==> src/rtl/bram1_result_streamer.sv <==
// bram1_result_streamer: reads N result words from BRAM1 once started, sums the
// four lanes of each word and streams one sum per word on a valid/ready port.
// A 2-entry buffer absorbs the 1-cycle BRAM read latency and downstream stalls;
// a running total of every handshaken sum is kept for register readback.
module bram1_result_streamer #(
  parameter int CNT_BIT  = 31,
  parameter int DWIDTH_2 = 64,
  parameter int AWIDTH   = 8,
  parameter int MEM_SIZE = 256,
  parameter int TOT_W    = 32
) (
  input  logic                        clk,
  input  logic                        reset_n,
  input  logic                        start_run_i,
  input  logic [CNT_BIT-1:0]          run_count_i,
  output logic                        idle_o,
  output logic                        run_o,
  output logic                        done_o,
  output logic [AWIDTH-1:0]           addr_b1_o,
  output logic                        ce_b1_o,
  output logic                        we_b1_o,
  input  logic [DWIDTH_2-1:0]         q_b1_i,
  output logic                        m_valid_o,
  input  logic                        m_ready_i,
  output logic [(DWIDTH_2/4)+1:0]     m_data_o,
  output logic                        m_last_o,
  output logic [TOT_W-1:0]            total_o
);

  localparam int LW = DWIDTH_2 / 4;
  localparam int SW = LW + 2;

  // The issued counter drives the address directly, so the memory must fit
  // inside the address space.
  if (MEM_SIZE > (1 << AWIDTH)) begin : g_mem_size_check
    $error("MEM_SIZE exceeds the BRAM1 address space");
  end

  typedef enum logic [1:0] {S_IDLE, S_RUN, S_DONE} state_t;

  state_t             state_q, state_d;
  logic [CNT_BIT-1:0] n_q;
  logic [CNT_BIT-1:0] issued_q;
  logic [CNT_BIT-1:0] popped_q;
  logic               vld_p1;     // read issued last cycle, data on q_b1_i now
  logic [1:0]         fill_q;
  logic [SW-1:0]      buf0_p2;    // head of the buffer
  logic [SW-1:0]      buf1_p2;
  logic [TOT_W-1:0]   total_q;
  logic [SW-1:0]      sum_p1;
  logic               pop;
  logic               ce;
  logic               last_beat;
  logic [2:0]         occ;

  // Zero-extended sum of the four LW-bit lanes; SW bits cannot overflow.
  function automatic logic [SW-1:0] lane_sum(input logic [DWIDTH_2-1:0] w);
    logic [SW-1:0] acc;
    acc = '0;
    for (int i = 0; i < 4; i++) begin
      acc = acc + SW'(w[i*LW +: LW]);
    end
    return acc;
  endfunction

  assign sum_p1 = lane_sum(q_b1_i);

  // Next-state, read-issue and handshake decode.
  always_comb begin
    state_d   = state_q;
    ce        = 1'b0;
    pop       = (fill_q != 2'd0) & m_ready_i;
    last_beat = (popped_q == (n_q - CNT_BIT'(1)));
    occ       = {1'b0, fill_q} + {2'b00, vld_p1};
    case (state_q)
      S_IDLE: begin
        if (start_run_i) begin
          state_d = (run_count_i == '0) ? S_DONE : S_RUN;
        end
      end
      S_RUN: begin
        // Only issue when the buffer is guaranteed a free slot at capture.
        ce = (issued_q < n_q) && (occ <= ({2'b00, pop} + 3'd1));
        if (pop && last_beat) begin
          state_d = S_DONE;
        end
      end
      S_DONE:  state_d = S_IDLE;
      default: state_d = S_IDLE;
    endcase
  end

  // State register.
  always_ff @(posedge clk) begin
    if (!reset_n) begin
      state_q <= S_IDLE;
    end else begin
      state_q <= state_d;
    end
  end

  // Counters, in-flight flag, buffer occupancy and running total.
  always_ff @(posedge clk) begin
    if (!reset_n) begin
      n_q      <= '0;
      issued_q <= '0;
      popped_q <= '0;
      vld_p1   <= 1'b0;
      fill_q   <= 2'd0;
      total_q  <= '0;
    end else begin
      vld_p1 <= ce;
      if ((state_q == S_IDLE) && start_run_i) begin
        n_q      <= run_count_i;
        issued_q <= '0;
        popped_q <= '0;
        total_q  <= '0;
      end else begin
        if (ce) begin
          issued_q <= issued_q + CNT_BIT'(1);
        end
        if (pop) begin
          popped_q <= popped_q + CNT_BIT'(1);
          total_q  <= total_q + TOT_W'(buf0_p2);
        end
      end
      case ({vld_p1, pop})
        2'b10:   fill_q <= fill_q + 2'd1;
        2'b01:   fill_q <= fill_q - 2'd1;
        default: fill_q <= fill_q;
      endcase
    end
  end

  // Buffer data path: capture the lane sum one cycle after each issue.
  always_ff @(posedge clk) begin
    if (vld_p1) begin
      if (pop) begin
        if (fill_q == 2'd2) begin
          buf0_p2 <= buf1_p2;
          buf1_p2 <= sum_p1;
        end else begin
          buf0_p2 <= sum_p1;
        end
      end else if (fill_q == 2'd0) begin
        buf0_p2 <= sum_p1;
      end else begin
        buf1_p2 <= sum_p1;
      end
    end else if (pop) begin
      buf0_p2 <= buf1_p2;
    end
  end

  assign idle_o    = (state_q == S_IDLE);
  assign run_o     = (state_q == S_RUN);
  assign done_o    = (state_q == S_DONE);
  assign addr_b1_o = issued_q[AWIDTH-1:0];
  assign ce_b1_o   = ce;
  assign we_b1_o   = 1'b0;
  assign m_valid_o = (fill_q != 2'd0);
  assign m_data_o  = buf0_p2;
  assign m_last_o  = m_valid_o & last_beat;
  assign total_o   = total_q;

endmodule
==> config.mk <==
export PLATFORM = ihp-sg13g2
export DESIGN_NAME = bram1_result_streamer
export DESIGN_NICKNAME = d
export VERILOG_FILES = /design/src/rtl/bram1_result_streamer.sv
export SDC_FILE = /design/constraint.sdc
export NUM_CORES = 1
export LEC_CHECK = 0
export BUFFER_PORTS_ARGS = -buffer_cell sg13g2_buf_4
export CELL_PAD_IN_SITES_DETAIL_PLACEMENT = 0
export CELL_PAD_IN_SITES_GLOBAL_PLACEMENT = 2
export CORE_ASPECT_RATIO = 1.25
export CORE_MARGIN = 18
export CORE_UTILIZATION = 38
export CTS_CLUSTER_SIZE = 5
export DETAILED_ROUTE_END_ITERATION = 10
export PLACE_DENSITY = 0.92
export SLEW_MARGIN = 15
export SYNTH_ARGS = -nofsm -noshare
export SYNTH_HDL_FRONTEND = slang
export SYNTH_SLANG_ARGS = --single-unit
==> constraint.sdc <==
create_clock -name clk -period 3.9 [get_ports clk]
set_input_delay 0.78 -clock clk [delete_from_list [all_inputs] [get_ports clk]]
set_output_delay 0.78 -clock clk [all_outputs]
set_load 0.01 [all_outputs]
After elaboration in Yosys (flattened, before gate mapping)
Cells that the tools add are included.

operators by class
  add/subtract/negate cells = 11
  $lt $le $gt $ge = 2
  equal/unequal tests = 10
  multiplexer cells = 14
  bitwise logic cells = 3
  reductions and logical operators = 14

operator list
  operator                                                                  number
  18-bit 2-to-1 mux                                                         8
  31-bit by 1-bit adder with 31-bit output (second input constant)          2
  32-bit by 18-bit adder with 32-bit output                                 1
  31-bit == test                                                            1
  31-bit logical NOT                                                        1
  31-bit less-than comparator                                               1
  31-bit by 1-bit subtractor with 31-bit output (second input constant)     1
  17-bit by 16-bit adder with 18-bit output                                 1
  18-bit by 16-bit adder with 18-bit output                                 1
  16-bit by 16-bit adder with 17-bit output                                 1
  2-bit case mux with 2 select lines                                        2
  2-bit nonzero test                                                        4
  2-bit == test (second input constant)                                     3
  2-bit 2-to-1 mux                                                          3
  2-bit by 1-bit == test with 1-bit output (second input constant)          2
  2-bit logical NOT                                                         2
  2-bit by 1-bit inequality test with 1-bit output (second input constant)  2
  2-bit inequality test (second input constant)                             2
  2-bit AND reduction                                                       2
  2-bit by 1-bit adder with 3-bit output                                    1
  3-bit by 2-bit <= comparator with 1-bit output                            1
  1-bit logical AND                                                         3
  3-bit AND reduction                                                       1
  1-bit by 1-bit adder with 2-bit output (second input constant)            1
  other kinds (6)                                                           7

storage, ports and cells
  register bits = 166
  input port bits = 99
  output and inout bits = 65
  word-level logic and storage cells = 63

Longest topological paths before layout
Gate-level depths: netlist of run 1.

  word-level depth = 6
  mapped depth = 17

Worst setup path before layout of run 1
No wires, ideal clock.

  kind = input-to-reg
  start point = in m_ready_i
  end point = reg popped_q[30]
  setup time = 122 ps
  arrival = 2801 ps
  required time = 3778 ps
  setup slack = 977 ps
  stages on the path = 15
  cell sequence = buf_8 > o21ai_1 > nor4_2 > and4_1 > nand4_1 > nor4_2 > and3_1 > buf_2 > and4_1 > and2_2 > nand3_1 > nor2_2 > nand4_1 > xor2_1 > nor2_1

on the way
  word-level cells in the longest chain between the ends = 1

RTL lines
  what                    line  text
  start: declaration      24    input logic m_ready_i,
  1-bit bitwise AND       72    pop = (fill_q != 2'd0) & m_ready_i;
  end signal: assignment  123   popped_q <= popped_q + CNT_BIT'(1);
  end: declaration        44    logic [CNT_BIT-1:0] popped_q;

No other way between the ends.
A chain may end at the register's enable or synchronous reset.

Final worst setup path of run 1
  start point = reg n_q[0]
  end point = out m_last_o

on the way
  word-level cells in the longest chain between the ends = 3

RTL lines
  what                                           line  text
  start: declaration                             42    logic [CNT_BIT-1:0] n_q;
  start signal: assignment                       114   n_q <= run_count_i;
  31-bit by 1-bit subtractor with 31-bit output  73    last_beat = (popped_q == (n_q - CNT_BIT'(1)));
  31-bit == test                                 73
  1-bit bitwise AND                              163   assign m_last_o = m_valid_o & last_beat;
  end: declaration                               26    output logic m_last_o,

No other way between the ends.

==> results of run 1 <==
synthesized netlist by cell type:
library cell,count,area (sq um)
nor2_1,196,1420
nand2_1,175,1270
dfrbpq_1,166,8130
xnor2_1,141,2050
a21oi_1,123,1120
o21ai_1,111,1010
buf_1,106,769
nand3_1,81,735
inv_1,67,365
xor2_1,53,769
and2_1,47,426
nand2b_1,34,308
nor3_1,32,290
a221oi_1,28,406
nand4_1,28,305
a22oi_1,24,260
nor4_1,23,250
nor2b_1,22,200
and3_1,20,254
a21o_1,19,241
mux2_1,18,327
or2_1,16,145
buf_2,12,109
or3_1,11,140
and4_1,10,145
nand3b_1,6,76.2
nor4_2,6,131
or4_1,4,58.1
buf_8,3,70.8
nor3_2,2,32.7
a21oi_2,1,14.5
and2_2,1,10.9
nor2_2,1,10.9
tiehi,1,7.26
tielo,1,7.26
repair_timing:
action                     CTS  global route
hold buffers                 0             0
hold endpoints to repair     0             0
setup endpoints to repair    0             1
setup buffers                0             2
where the power goes:
part | total [uW] | switching (uW) | internal, uW
Sequential | 2700 | 135 | 2560
Combinational | 998 | 538 | 460
Clock | 1790 | 570 | 1220
Total | 5490 | 1240 | 4240
metrics by stage:
stage / power [uW] / worst slack, ns / cell area [sq um]
3_3_place_gp: 3700 / 0.589 / 24900
6_report: 5490 / 0.310 / 26400
3_5_place_dp: 3720 / 0.519 / 24900
4_1_cts: 5530 / 0.102 / 26400
2_1_floorplan: 3370 / 0.977 / 23100
5_1_grt: 5750 / 0.0741 / 26400
layer usage:
| layer | vias up | routed length (um) |
|---|---|---|
| Metal1 | 5966 | - |
| Metal2 | 4714 | 26400 |
| Metal3 | 173 | 17700 |
| Metal4 | 0 | 1270 |
| Metal5 | - | 0 |
area by class of cell:
| class | instances | area share (%) |
|---|---|---|
| clock buffers | 49 | 5.69 |
| clock inverters | 6 | 0.123 |
| inverters | 67 | 1.38 |
| multi-input cells | 1233 | 46.9 |
| flip-flops and latches | 166 | 30.7 |
| tie cells | 167 | 4.58 |
| repair buffers | 223 | 10.6 |
worst max-delay path, cell delays in order, from the launching register on:
cell and delay (ns):
dfrbpq_1 0.22, nor4_2 0.33, nand4_1 0.18, buf_4 0.12, nor4_2 0.22, nand4_1 0.31
or4_1 0.28, nor3_2 0.13, xnor2_1 0.09, o21ai_1 0.09, a21oi_1 0.11, nor4_2 0.19
buf_4 0.16
worst paths after layout:
kind | startpoint | to | slack [ns] | cells after the start
worst min-delay path | buf1_p2[1]$_DFFE_PP_ | buf1_p2[1]$_DFFE_PP_ | 0.28 | 2
worst max register to register | total_o[0]$_SDFFE_PP0P_ | total_o[30]$_SDFFE_PP0P_ | 1.16 | 14
worst max-delay path | n_q[0]$_SDFFE_PN0P_ | m_last_o | 0.31 | 12
worst min register to register | buf1_p2[1]$_DFFE_PP_ | buf1_p2[1]$_DFFE_PP_ | 0.28 | 2
flip-flops by register name, summed over array words and instances (netlist names):
signal,cells
m_data_o,18
total_o,32
buf1_p2,18
popped_q,31
issued_q,31
fill_q,2
state_q,2
n_q,31
vld_p1,1
cell families (layout without fill, tap and decap cells):
group,count (synthesis),after routing,share of synthesized area [%]
and+or+nand+nor,715,715,28.4
AOI/OAI and AO/OA,306,306,13.9
xor gates and xnor gates,194,194,12.9
buffers and inverters,188,345,6.01
DFF,166,166,37.2
muxes,18,18,1.49
other,2,167,0.0664
==> flow_metrics.tcl, run 1 <==
set metrics [dict create \
    outcome "complete, but fails checks" \
    violations "max-fanout violations" \
    slew_headroom_pct 74.1 \
    nNetsFinal 2006 \
    io_pins 164 \
    grt_max_degree 17 \
    ys_seq_elements 166 \
    min_period_ns 3.59 \
    synth_cell_types 35 \
    start_util_pct 38.6 \
    use_metal2_pct 20.5 \
    well_tap_count 0 \
    p_leak_uw 2.00 \
    multi_input_area_sq_um 12400 \
    yosysSeqAreaShare_pct 37.2 \
    setup_tns_ns 0 \
    grt_util_metal4_pct 0.419 \
    cp-start-kind "flop" \
    wl_mm 45.3 \
    cts_buffer_depth 3 \
    cp-end-kind "output port" \
    dieHeight_um 304 \
    die_area_sq_um 76200 \
    vdd_drop_max_mv 6.07 \
    final_common_cell "nor2_1" \
    drt-initial-drc-count 548 \
    grt_use_metal3_pct 11.4 \
    final_antenna_net_count 0 \
    die_x_um 251 \
    viasPerCell 5.68 \
    skew_ns 0.00566 \
    min_path_type "flop to flop" \
    final_cells 1911 \
    clk_latency_ns 0.38 \
    final_layout_size_suffix_gt1_share_pct 11.7 \
    vias 10900 \
    core-area_sq_um 56600 \
    rows 70 \
    cts_buffers 49 \
    yosysWarnings 1 \
    seqCellArea_sq_um 8130 \
    place_congestion 0.525 \
    nFillCells 3530 \
    crit_required_ns 3.12 \
    fin_util_pct 46.7 \
    first_global_vias 10900 \
    final_cell_mix "nor2_1, nand2_1, dfrbpq_1, tiehi, buf_4" \
    dp_cells 1854 \
    arrival_ns 2.81 \
    syn_area_sq_um 21900 \
    grt_pass1_wl_mm 70.8 \
    syn2layout_area_growth_pct 21.0 \
    cts_resized 0 \
    antenna_found_initial 0 \
    rsz0062_at_grt "false" \
    max_freq_ghz 0.279 \
    holdWs_ns 0.281 \
    cap_viol_max_count 0 \
    syn-instance-count 1589 \
    wl_per_cell_um 23.7 \
    drtPass1Iterations 4 \
    top_usage_layer "Metal2" \
    drv_fanout 1 \
    root_buffer "buf_8" \
    clock-sinks 166 \
    crit_path_max_fanout 8 \
    n_antenna_cell 0 \
    setup.worst_path.class "flop to output port" \
    finalHoldViolations 0 \
    drc 0 \
    fin_crit_sh_pct 92.0 \
    cts_tree "done" \
    worst_pin_slew_ns 0.649 \
    clkTransAtPathRegs_ns 0.03 \
    grt_usage_pct 7.85 \
    port_buffers 162 \
    grt_overflow 0 \
    final_max_slew_viol_count 0 \
    syn_avg_cell_area_sq_um 13.8 \
    setup_viol 0 \
    hpwl_mm 37.3 \
    power.density_nw_per_um2 208 \
    htree_levels 5 \
]
Power figures use the tool's default switching activity.
==> inputs of run 2 (changes only) <==
PLACE_DENSITY = 0.94   (was 0.92)
==> flow_metrics.tcl, run 2 (synthesis results as in run 1) <==
set metrics [dict create \
    internal-power_uw 4240 \
    cpPeakStageDelay_ns 0.32 \
    crit_path_max_fanout 5 \
    critPathLaunch "n_q[4]$_SDFFE_PN0P_" \
    cts_buffers 49 \
    dp_cells 1855 \
    cpMostUsedCell "nor4_2" \
    start_util_pct 38.6 \
    switchingPower_uw 1250 \
    cts-hold-fix-buffers 0 \
    violations "max-fanout violations" \
    root_buffer "buf_8" \
    min_path_type "flop to flop" \
    final_layout_size_suffix_gt1_share_pct 11.6 \
    setup_viol 0 \
    n_antenna_cell 0 \
    grt_overflow 0 \
    crit_required_ns 3.12 \
    final_cell_mix "nor2_1, nand2_1, dfrbpq_1, tiehi, buf_4" \
    arrival_ns 2.67 \
    reg2reg_slack_ns 1.13 \
    pwr-share-clk_pct 32.8 \
    wl_per_cell_um 23.3 \
    hpwl_mm 36.7 \
    crit_chain "nor3_1, nand4_1, nor4_2, nand2_1, or2_1, or3_1, mux2_1, o21ai_1, nand3_1, nor4_2, buf_4" \
    rsz0062_at_grt "false" \
    path_delay_family "simple AND/OR/NAND/NOR gates" \
    finalHoldViolations 0 \
    first_global_vias 10700 \
    min_period_ns 3.45 \
    p_leak_uw 2.01 \
    clock-sinks 166 \
    comb_power_share_pct 18.1 \
    die_area_sq_um 76200 \
    die_x_um 251 \
    drtPass1Iterations 4 \
    cp.buffers_inverters 1 \
    grt_usage_pct 7.70 \
    cts_resized 0 \
    grt_max_degree 17 \
    core-area_sq_um 56600 \
    htree_levels 5 \
    well_tap_count 0 \
    worst_path_max_delay_cell "nand4_1" \
    drt-initial-drc-count 464 \
    final_common_cell "nor2_1" \
    cap_viol_max_count 0 \
    clkTransAtPathRegs_ns 0.03 \
    vias 10900 \
    power.share.sequential_pct 49.1 \
    worst_pin_slew_ns 0.631 \
    final_max_slew_viol_count 0 \
    antenna_found_initial 0 \
    rows 70 \
    drc 0 \
    max_freq_ghz 0.290 \
    vdd_drop_max_mv 3.91 \
    place_congestion 0.524 \
    io_pins 164 \
    viasPerCell 5.69 \
    final_cells 1918 \
    power.share.switching_pct 22.7 \
    drv_fanout 1 \
    syn2layout_area_growth_pct 21.2 \
    outcome "complete, but fails checks" \
    setup_tns_ns 0 \
    wl_mm 44.7 \
    slew_headroom_pct 74.8 \
    final_antenna_net_count 0 \
    power.density_nw_per_um2 207 \
    fin_crit_sh_pct 88.5 \
    grt_pass1_wl_mm 69.7 \
    nNetsFinal 2013 \
    r2r_start "total_o[1]$_SDFFE_PP0P_" \
    clk_latency_ns 0.37 \
    port_buffers 162 \
    cts_tree "done" \
    skew_ns 0.00460 \
    largest_register_ff_count 32 \
    nFillCells 3448 \
    cts_buffer_depth 3 \
    cp-start-kind "flop" \
    setup.worst_path.class "flop to output port" \
    cp-end-kind "output port" \
    dieHeight_um 304 \
    min_from "buf1_p2[4]$_DFFE_PP_" \
]
-- run 2: cell count changes in the layout (fill, tap and decap cells not counted) --
cell,change
buf_2,+1
buf_1,+7
buf_4,-1
-- run 2: through the flow --
step	setup WS [ns]	hold WS [ns]	cell area (sq um)	utilization (%)	power [uW]
floorplan	0.977	0.260	23100	-	3370
global placement	0.607	0.272	24900	43.9	3700
detailed placement	0.573	0.276	24900	43.9	3720
CTS	0.141	0.284	26400	46.7	5530
global route	0.0734	0.292	26500	46.8	5750
finish	0.447	0.281	26500	46.8	5490
-- run 2: final timing paths --
kind,endpoint,cells past startpoint
min reg2reg,buf1_p2[4]$_DFFE_PP_,2
min,buf1_p2[4]$_DFFE_PP_,2
max,m_last_o,11
max reg2reg,total_o[30]$_SDFFE_PP0P_,14
-- run 2: layout make-up --
| type | instances | area [sq um] | share of cell area, % |
|---|---|---|---|
| Sequential cell | 166 | 8130 | 30.7 |
| Tie cell | 167 | 1210 | 4.58 |
| Clock inverter | 6 | 32.7 | 0.123 |
| Timing Repair Buffer | 230 | 2850 | 10.7 |
| Inverter | 67 | 365 | 1.38 |
| Clock buffer | 49 | 1500 | 5.68 |
| Multi-Input combinational cell | 1233 | 12400 | 46.8 |
-- run 2: timing repair --
action                                 4_1_cts  5_1_grt
endpoints found under the hold margin        0        0
setup endpoints to repair                    0        1
setup buffers                                0        8
-- run 2: power by group through the flow --
| stage | logic (uW) | clock network (uW) | registers (uW) |
|---|---|---|---|
| finish | 996 | 1800 | 2700 |
| global route | 1120 | 1910 | 2720 |
| CTS | 1000 | 1830 | 2700 |
| detailed placement | 998 | 0 | 2720 |
| global placement | 982 | 0 | 2720 |
| floorplan | 698 | 0 | 2670 |
-- run 2: per-layer routing --
metal	vias up	GRT usage (%)	wire length, um
Metal1	5978	-	-
Metal2	4779	20.0	25400
Metal3	165	11.4	18000
Metal4	0	0.235	1320
Metal5	-	0	0
-- run 2: worst min-delay path, delay by kind of cell, from the launching register on --
| family | cells | cell delay (ns) |
|---|---|---|
| AO/OA/AOI/OAI | 1 | 0.04 |
| flip-flops | 1 | 0.17 |
| AND/OR/NAND/NOR | 1 | 0.03 |
==> inputs of run 3 (changes only) <==
CORE_ASPECT_RATIO = default   (was 1.25)
==> flow_metrics.tcl, run 3 (synthesis results as in run 1) <==
set metrics [dict create \
    outcome "complete, but fails checks" \
    violations "max-fanout violations" \
    setup_viol 0 \
    min_from "buf1_p2[17]$_DFFE_PP_" \
    cp-start-kind "flop" \
    viasPerCell 5.76 \
    htree_levels 5 \
    worstReg2RegEnd "popped_q[30]$_SDFFE_PP0P_" \
    timing.critical_path.to "m_last_o" \
    rr_worst_depth 13 \
    min_period_ns 3.60 \
    dieHeight_um 276 \
    setup_tns_ns 0 \
    drt-initial-drc-count 429 \
    grt_max_degree 17 \
    wl_mm 44.9 \
    holdWs_ns 0.281 \
    clock-sinks 166 \
    crit_chain "nor3_1, nand4_1, nor4_2, nand4_1, or4_1, nor3_2, xnor2_1, o21ai_1, a21oi_1, nor4_2, buf_4" \
    setup.worst_path.class "flop to output port" \
    clk_latency_ns 0.38 \
    rows 63 \
    vdd_drop_max_mv 4.72 \
    final_cell_mix "nor2_1, nand2_1, dfrbpq_1, tiehi, buf_4" \
    io_pins 164 \
    dpl_cell_area_sq_um 24900 \
    max_freq_ghz 0.277 \
    largest_register_ff_count 32 \
    min_path_type "flop to flop" \
    slew_headroom_pct 83.0 \
    cts_tree "done" \
    grt_util_metal4_pct 0.0620 \
    antenna_found_initial 0 \
    drv_fanout 1 \
    worst_path_max_delay_cell "nand4_1" \
    grt_pass1_wl_mm 70.0 \
    hpwl_mm 36.4 \
    final_layout_size_suffix_gt1_share_pct 11.6 \
    top_usage_layer "Metal2" \
    final_common_cell "nor2_1" \
    cts_buffers 49 \
    use_metal2_pct 18.1 \
    crit_required_ns 3.12 \
    root_buffer "buf_8" \
    cap_viol_max_count 0 \
    die_area_sq_um 76100 \
    well_tap_count 0 \
    final_cell_area_sq_um 26400 \
    core-area_sq_um 57000 \
    clkTransAtPathRegs_ns 0.03 \
    syn2layout_area_growth_pct 20.8 \
    start_util_pct 38.3 \
    die_x_um 276 \
    worst_pin_slew_ns 0.427 \
    drtPass1Iterations 5 \
    fin_crit_sh_pct 92.4 \
    grt_overflow 0 \
    final_antenna_net_count 0 \
    wl_per_cell_um 23.5 \
    n_antenna_cell 0 \
    cts_buffer_depth 3 \
    vias 11000 \
    place_congestion 0.534 \
    crit_path_max_fanout 6 \
    rsz0062_at_grt "false" \
    drc 0 \
    cp-end-kind "output port" \
    skew_ns 0.0148 \
    finalHoldViolations 0 \
    final_max_slew_viol_count 0 \
    r2r_start "fill_q[0]$_SDFFE_PN0P_" \
    power.density_nw_per_um2 209 \
    critPathLaunch "n_q[4]$_SDFFE_PN0P_" \
    arrival_ns 2.82 \
    nNetsFinal 2002 \
    port_buffers 162 \
    first_global_vias 11200 \
    cpPeakStageDelay_ns 0.37 \
    reg2reg_slack_ns 1.20 \
    grt_usage_pct 7.60 \
    cts-hold-fix-buffers 0 \
    p_leak_uw 2.05 \
    grt_use_metal3_pct 12.7 \
]
[run 3: worst max-delay path: cells and delay by family (launching register included)]
kind / cells / cell delay [ns]
and+or+nand+nor: 7 / 1.80
xor gates and xnor gates: 1 / 0.09
DFF: 1 / 0.21
buffers and inverters: 1 / 0.15
AOI/OAI and AO/OA: 2 / 0.20
[run 3: metrics by stage]
stage | setup slack, ns | power, uW | instances | util (%)
after floorplan | 0.977 | 3370 | 1754 | -
after global placement | 0.656 | 3720 | 1851 | 43.6
after detailed placement | 0.576 | 3750 | 1851 | 43.6
after CTS | 0.229 | 5560 | 1906 | 46.3
after global routing | 0.00476 | 5770 | 1907 | 46.3
final | 0.296 | 5520 | 1907 | 46.3
[run 3: final cells by class]
class,instances,area (sq um)
clock inverter,6,32.7
inverter,67,365
timing repair buffer,219,2770
tie,167,1210
fill,3467,30600
sequential,166,8130
multi-input combinational,1233,12400
clock buffer,49,1500
[run 3: how the worst min path moves through the flow]
| stage | end | depth (start not counted) |
|---|---|---|
| finish | buf1_p2[17]$_DFFE_PP_ | 2 |
| global route | buf1_p2[17]$_DFFE_PP_ | 2 |
| CTS | buf1_p2[17]$_DFFE_PP_ | 2 |
| detailed placement | buf1_p2[17]$_DFFE_PP_ | 2 |
| global placement | buf1_p2[1]$_DFFE_PP_ | 2 |
| floorplan | buf1_p2[17]$_DFFE_PP_ | 2 |
[run 3: power breakdown]
part,internal (uW),switching [uW]
sequential,2560,145
combinational,456,554
clock,1220,579
total,4240,1280
[run 3: metal layers]
metal | wire [um] | vias up
Metal5 | 0 | -
Metal3 | 20400 | 112
Metal4 | 684 | 0
Metal2 | 23800 | 4916
Metal1 | - | 5958
[run 3: timing repair]
item	CTS	global route
setup buffers	0	1
resized for setup	0	0
setup endpoints to repair	0	1
